$ cat src/rtl/mydesign_pipe_pkg.sv
// Shared defaults and helpers for the elastic pipeline harness around mydesign_comb.
package mydesign_pipe_pkg;

    localparam int DEF_N_IN       = 3;
    localparam int DEF_N_OUT      = 6;
    localparam int DEF_PIPE_DEPTH = 2;
    localparam int DEF_TAG_W      = 4;
    localparam int DEF_CNT_W      = 16;
    localparam int PIPE_DEPTH_MAX = 8;

    // Increment that sticks at max_val instead of wrapping.
    function automatic logic [63:0] sat_inc(input logic [63:0] cnt, input logic [63:0] max_val);
        return (cnt == max_val) ? cnt : cnt + 64'd1;
    endfunction

endpackage

$ cat src/rtl/mydesign_comb.sv
// Generated combinational core: identity-encoded unsigned N_IN x N_IN multiplier.
module mydesign_comb #(
    parameter int N_IN  = 3,
    parameter int N_OUT = 6
) (
    input  logic [N_IN-1:0]  a_i,
    input  logic [N_IN-1:0]  b_i,
    output logic [N_OUT-1:0] y_o
);

    assign y_o = N_OUT'(a_i) * N_OUT'(b_i);

endmodule

$ cat src/rtl/mydesign_pipe_stage.sv
// One elastic register slice: accepts new data whenever empty or when its content leaves.
module mydesign_pipe_stage #(
    parameter int DATA_W = 8
) (
    input  logic              clk_ci,
    input  logic              rst_i,
    input  logic              valid_i,
    output logic              ready_o,
    input  logic [DATA_W-1:0] data_i,
    output logic              valid_o,
    input  logic              ready_i,
    output logic [DATA_W-1:0] data_o
);

    logic              valid_q, valid_d;
    logic [DATA_W-1:0] data_q, data_d;

    assign ready_o = ~valid_q | ready_i;

    // NOTE: every next-state signal gets its hold value first, so no path leaves it unassigned (no latch).
    always_comb begin
        valid_d = valid_q;
        data_d  = data_q;
        if (ready_o) begin
            valid_d = valid_i;
            if (valid_i) begin
                data_d = data_i;
            end
        end
    end

    // NOTE: state uses non-blocking assignments so all stages sample the pre-edge values of their neighbours.
    // NOTE: the data register is reset too, because the last stage drives result_o/tag_o directly and they must read 0 in reset.
    always_ff @(posedge clk_ci or posedge rst_i) begin
        if (rst_i) begin
            valid_q <= 1'b0;
            data_q  <= '0;
        end else begin
            valid_q <= valid_d;
            data_q  <= data_d;
        end
    end

    assign valid_o = valid_q;
    assign data_o  = data_q;

endmodule

$ cat src/rtl/mydesign_pipe_top.sv
// Elastic harness: valid/ready input, PIPE_DEPTH output slices, tag sideband, optional perf counters.
// Counters are built only when MYDESIGN_PIPE_PERF_CNT_EN is defined; otherwise they read 0.
module mydesign_pipe_top
    import mydesign_pipe_pkg::*;
#(
    parameter int N_IN       = DEF_N_IN,
    parameter int N_OUT      = DEF_N_OUT,
    parameter int PIPE_DEPTH = DEF_PIPE_DEPTH,
    parameter int TAG_W      = DEF_TAG_W,
    parameter int CNT_W      = DEF_CNT_W
) (
    input  logic             clk_ci,
    input  logic             rst_i,
    input  logic             in_valid_i,
    output logic             in_ready_o,
    input  logic [N_IN-1:0]  operand_a_i,
    input  logic [N_IN-1:0]  operand_b_i,
    input  logic [TAG_W-1:0] tag_i,
    output logic             out_valid_o,
    input  logic             out_ready_i,
    output logic [N_OUT-1:0] result_o,
    output logic [TAG_W-1:0] tag_o,
    input  logic             cnt_clr_i,
    output logic [CNT_W-1:0] ops_cnt_o,
    output logic [CNT_W-1:0] stall_cnt_o
);

    localparam int DATA_W = N_OUT + TAG_W;

    if (PIPE_DEPTH < 1 || PIPE_DEPTH > PIPE_DEPTH_MAX) begin : g_bad_depth
        $error("mydesign_pipe_top: PIPE_DEPTH must be in 1..%0d", PIPE_DEPTH_MAX);
    end
    if (N_OUT < N_IN) begin : g_bad_width
        $error("mydesign_pipe_top: N_OUT must be >= N_IN");
    end
    if (CNT_W < 1 || CNT_W > 64) begin : g_bad_cnt_w
        $error("mydesign_pipe_top: CNT_W must be in 1..64");
    end

    logic [N_OUT-1:0] core_result;

    (* dont_touch = "true" *)
    mydesign_comb #(
        .N_IN  (N_IN),
        .N_OUT (N_OUT)
    ) u_core (
        .a_i (operand_a_i),
        .b_i (operand_b_i),
        .y_o (core_result)
    );

    // Index k is the input of stage k; index PIPE_DEPTH is the block output.
    logic              stg_valid [PIPE_DEPTH+1];
    logic              stg_ready [PIPE_DEPTH+1];
    logic [DATA_W-1:0] stg_data  [PIPE_DEPTH+1];

    assign stg_valid[0]          = in_valid_i;
    assign stg_data[0]           = {core_result, tag_i};
    assign stg_ready[PIPE_DEPTH] = out_ready_i;
    assign in_ready_o            = stg_ready[0];

    for (genvar k = 0; k < PIPE_DEPTH; k++) begin : g_stage
        mydesign_pipe_stage #(
            .DATA_W (DATA_W)
        ) u_stage (
            .clk_ci  (clk_ci),
            .rst_i   (rst_i),
            .valid_i (stg_valid[k]),
            .ready_o (stg_ready[k]),
            .data_i  (stg_data[k]),
            .valid_o (stg_valid[k+1]),
            .ready_i (stg_ready[k+1]),
            .data_o  (stg_data[k+1])
        );
    end

    assign out_valid_o       = stg_valid[PIPE_DEPTH];
    assign {result_o, tag_o} = stg_data[PIPE_DEPTH];

`ifdef MYDESIGN_PIPE_PERF_CNT_EN
    localparam logic [CNT_W-1:0] CNT_MAX = '1;

    logic [CNT_W-1:0] ops_cnt_q, ops_cnt_d;
    logic [CNT_W-1:0] stall_cnt_q, stall_cnt_d;

    always_comb begin
        ops_cnt_d   = ops_cnt_q;
        stall_cnt_d = stall_cnt_q;
        if (cnt_clr_i) begin
            ops_cnt_d   = '0;
            stall_cnt_d = '0;
        end else begin
            if (out_valid_o & out_ready_i) begin
                ops_cnt_d = CNT_W'(sat_inc(64'(ops_cnt_q), 64'(CNT_MAX)));
            end
            if (out_valid_o & ~out_ready_i) begin
                stall_cnt_d = CNT_W'(sat_inc(64'(stall_cnt_q), 64'(CNT_MAX)));
            end
        end
    end

    always_ff @(posedge clk_ci or posedge rst_i) begin
        if (rst_i) begin
            ops_cnt_q   <= '0;
            stall_cnt_q <= '0;
        end else begin
            ops_cnt_q   <= ops_cnt_d;
            stall_cnt_q <= stall_cnt_d;
        end
    end

    assign ops_cnt_o   = ops_cnt_q;
    assign stall_cnt_o = stall_cnt_q;
`else
    logic unused_cnt_clr;
    assign unused_cnt_clr = cnt_clr_i;
    assign ops_cnt_o      = '0;
    assign stall_cnt_o    = '0;
`endif

endmodule

$ cat config.mk
export PLATFORM = ihp-sg13g2
export DESIGN_NAME = mydesign_pipe_top
export DESIGN_NICKNAME = d
export VERILOG_FILES = /design/src/rtl/mydesign_pipe_pkg.sv /design/src/rtl/mydesign_comb.sv /design/src/rtl/mydesign_pipe_stage.sv /design/src/rtl/mydesign_pipe_top.sv
export SDC_FILE = /design/constraint.sdc
export NUM_CORES = 1
export LEC_CHECK = 0
export BUFFER_PORTS_ARGS = -buffer_cell sg13g2_buf_2
export CAP_MARGIN = 20
export CORE_UTILIZATION = 49
export CTS_BUF_LIST = sg13g2_buf_4 sg13g2_buf_8
export DETAILED_ROUTE_END_ITERATION = 12
export HOLD_SLACK_MARGIN = 0.12
export PLACE_DENSITY = 0.9
export SLEW_MARGIN = 20
export SYNTH_ARGS = -nofsm -noshare
export SYNTH_HDL_FRONTEND = slang
export SYNTH_SLANG_ARGS = --single-unit
$ cat constraint.sdc
create_clock -name clk_ci -period 0.9 [get_ports clk_ci]
set_input_delay 0.18 -clock clk_ci [delete_from_list [all_inputs] [get_ports clk_ci]]
set_output_delay 0.18 -clock clk_ci [all_outputs]
set_load 0.1 [all_outputs]
==> results.txt <==
----------------------------------------------------
[Setup path]
  Highest cell delay on the worst timing path ... 200 ps
  Worst R2R Setup Slack ... 70 ps
  Worst r2r src ... g_stage[1].u_stage.valid_o$_DFFE_PP0P_
  Crit path required time ... 720 ps
  Worst reg2reg path endpoint ... g_stage[0].u_stage.data_o[3]$_DFFE_PP0P_
  Combined buffer and inverter count along the critical path ... 2
  Setup Crit Path Kind ... reg2out
  Cell chain of the critical path ... nand3b_1 > buf_2 > buf_16
  Type of element capturing the critical path ... output port
  Cells on worst reg2reg path ... 5
  Critical Path Source Type ... register
  Slowest-stage cell, CP ... sg13g2_dfrbpq_2
  Largest delay share family, worst path ... buffers and inverters
  Critical path arrival ... 700 ps
  Maximum fanout along the worst path ... 3

[Floorplanning]
  Height of the chip ... between 100 and 150 microns
  I/O pin cnt ... 59
  Tap cells ... 0
  Starting density of the core ... between 50% and 60%
  Horizontal extent of the die ... about 100 microns
  Placement row count ... 17
  Die outline area ... a little over 10000 sq um
  Standard cell core area ... roughly 4200 sq um

[Yosys]
  Count leader, synth ... sg13g2_buf_1
  Share of the yosys chip area belonging to registers ... 50.90%
  Instance count of the mapped netlist ... 120
  Count of warnings emitted by yosys ... 2
  Post-synthesis compound-gate area fraction ... about 4.7%
  Syn_area_per_cell ... roughly 18 sq um
  Distinct cell type count after synthesis ... 25
  Total of flip-flops plus latches after synthesis ... 22
  Dominant cells by area after synthesis ... sg13g2_dfrbpq_1 51%, sg13g2_mux2_1 17%, sg13g2_buf_1 11%, sg13g2_nand2_1 2.7%, sg13g2_a21oi_1 1.7%
  Multiplexer share of the synthesized area ... between 15 and 20%
  Synth cell count leaders ... 32 x sg13g2_buf_1, 22 x sg13g2_dfrbpq_1, 20 x sg13g2_mux2_1
  Synth Cell Area ... 2117 sq um
  Most common flop cell mapped by yosys ... sg13g2_dfrbpq_1
  Post-synth top area share ... 50.90%
  Xor/xnor share of the synthesized area ... 0.6855%
  Dominant cell type by area after synthesis ... sg13g2_dfrbpq_1
  Simple-gate share of the synthesized area ... 10.97%
  Combinational family with the most area after synthesis ... multiplexers

[STA]
  Post-route worst hold slack ... approximately 170 ps
  Final cycle utilization of the critical path ... a little under 100%
  Max-slew violations ... 0
  Headroom to the max-slew limit ... 91.28%
  Final setup violating endpoints ... 0
  Number of max-fanout violations in the final report ... 0
  Min Clock Period, post-route ... approximately 900 ps
  Endpoints failing hold ... 0
  F_max ... 1134 MHz
  Slew at the pin with the worst max-slew slack ... 218.6 ps
  Setup repair after global routing missed its margin ... yes
  Setup_tns ... 0 ps
  Setup Skew ... 3.988 ps

[Drt]
  Number of DRC markers after the initial detailed-route iteration ... 32
  Number of vias in the routed layout ... ~850
  Remaining antenna violation count after routing ... 0
  First-pass iteration count of the detailed router ... 4
  Average wire length per cell after detail routing ... between 20 and 25 microns
  Vias per inst ... roughly 5.1
  Drc violations ... 0
  Total routed wirelength ... 3896 microns

[Hold path]
  Hold crit path type ... in2reg
  Hold-critical path depth ... 2
  Launch instance of the worst min-delay path ... in_valid_i
  Hold Path Sink ... g_stage[0].u_stage.valid_o$_DFFE_PP0P_

[Power and ir drop]
  Total power after layout ... 3.060 mW
  P per Cell Area ... 1183 nW/um^2
  Internal Dissipation ... 2.000 mW
  Leakage component of the power ... roughly 110 nW
  Portion of total power attributed to the clock network ... 13.6%
  Share of total power consumed by net switching ... 34.63%
  Power dissipated by switching net loads ... 1.059 mW
  Peak supply drop ... 0.003274 V
  Part of the total power dissipated in combinational logic ... 34.1%
  Fraction of power consumed by sequential logic ... 52.3%

[Placed design]
  Half-perimeter wire length after placement ... roughly 3300 microns
  Gp weighted congestion ... roughly 0.56
  Number of port buffers ... 25
  Area post-placement ... 2437 sq um
  Instance count after placement with tap cells included ... 154

[Layout]
  Total area of multi-input combinational cells ... 729.4 sq um
  Number of standard cells in the final layout excluding fillers ... 165
  Number of nets at the end of the flow ... 179
  Area growth syn-to-layout ... 22.19%
  Filler cell count in the final layout ... 231
  Post-route cell area ... 2587 sq um
  Register area ... 1081 sq um
  Number of antenna diodes ... 0
  Fraction of layout instances using a drive strength above 1 ... 25.45%

[Status]
  Run status ... finished clean

[Global route]
  Global-route wire length before repair ... ~6000 microns
  Via count of the first global-routing pass ... a little over 900
  Initial antenna violation count ... 0
  Maximum number of pins on one net before global-route repair ... 9
  Gr ovfl total ... 0
  Total routing usage reported by global routing ... 5.503%

[Clock tree]
  # hold bufs at CTS ... 0
  Sinks on the clock net ... 22
  Number of buffers created by CTS ... 5
  CTS clk-pin slew, worst paths ... 40 ps
  CTS HTree Levels ... 2
  Clock root cell ... sg13g2_buf_4
  Largest buffer count on any clock path ... 2
  TritonCTS clock tree ... done
  Clock insertion delay at the later pin of the skew report ... roughly 180 ps

[Job]
  Number of max-cap violations ... 0

----------------------------------------------------
## cell families after synthesis
family | count (synthesis)
buffers and inverters | 39
DFF | 22
AOI/OAI and AO/OA | 10
other | 1
and+or+nand+nor | 26
xor gates and xnor gates | 1
muxes | 21
## through the flow
stage          worst slack, ps  util (%)
5_1_grt                 -15.86     61.68
3_5_place_dp            -20.92     58.09
3_3_place_gp             18.00     58.09
4_1_cts                  24.06     60.77
2_1_floorplan           -709.5         -
6_report                 18.12     61.68
## worst max path at each step
stage | startpoint | to | slack (ps) | cells past startpoint
finish | g_stage[1].u_stage.valid_o$_DFFE_PP0P_ | in_ready_o | 20 | 3
global route | g_stage[1].u_stage.valid_o$_DFFE_PP0P_ | in_ready_o | -20 | 3
CTS | g_stage[0].u_stage.valid_o$_DFFE_PP0P_ | in_ready_o | 20 | 3
detailed placement | operand_a_i[0] | g_stage[0].u_stage.data_o[6]$_DFFE_PP0P_ | -20 | 6
global placement | operand_b_i[1] | g_stage[0].u_stage.data_o[6]$_DFFE_PP0P_ | 20 | 6
floorplan | g_stage[1].u_stage.valid_o$_DFFE_PP0P_ | g_stage[0].u_stage.data_o[6]$_DFFE_PP0P_ | -710 | 4
## worst reg2reg max path, stage delays in order, from the launching register on
cell and delay, ps:
sg13g2_dfrbpq_2 200, sg13g2_nand3b_1 110, sg13g2_buf_1 100, sg13g2_nand2_2 50, sg13g2_buf_4 110, sg13g2_mux2_1 160
## layout by cell type (no fill, tap or decap), drive strengths merged
cell type,n
buf,45
a221oi,1
xor2,1
nor2,2
and2,2
nand3b,1
nand2b,4
o21ai,4
or4,1
dfrbpq,22
nor3,3
nor4,1
inv,8
nand2,10
a21o,1
tielo,32
mux2,21
nand3,1
or2,1
a21oi,4
## layout make-up
cell class	instances	area share [%]
clock inverter	3	0.6311
timing repair buffer	40	16.34
clock buffer	5	2.805
sequential	22	41.80
tie	32	8.976
inverter	5	1.262
multi-input combinational	58	28.19
## registers in the layout, indices dropped and copies added (netlist names)
name	cells
g_stage.u_stage.data_o	20
g_stage.u_stage.valid_o	2
## per-layer routing
| metal | vias to the layer above | track usage [%] | wire length [microns] |
|---|---|---|---|
| Metal1 | 444 | - | - |
| Metal2 | 385 | 13.00 | 1996 |
| Metal3 | 18 | 9.422 | 1845 |
| Metal4 | 0 | 0 | 53 |
| Metal5 | - | 0 | 0 |
## power groups by stage
stage          Sequential, mW  Combinational [mW]  Clock [mW]
2_1_floorplan            1.99               0.486           0
3_3_place_gp             1.61                1.01           0
3_5_place_dp             1.62                1.02           0
4_1_cts                  1.60                1.03       0.431
5_1_grt                  1.62                1.08       0.458
6_report                 1.60                1.04       0.416
## timing repair
action / CTS / global route
gates resized for setup: 3 / 2
pin swaps: 1 / 1
setup endpoints to repair: 1 / 1
setup buffers: 1 / 2
No activity file was read; power rests on OpenSTA's default activity.
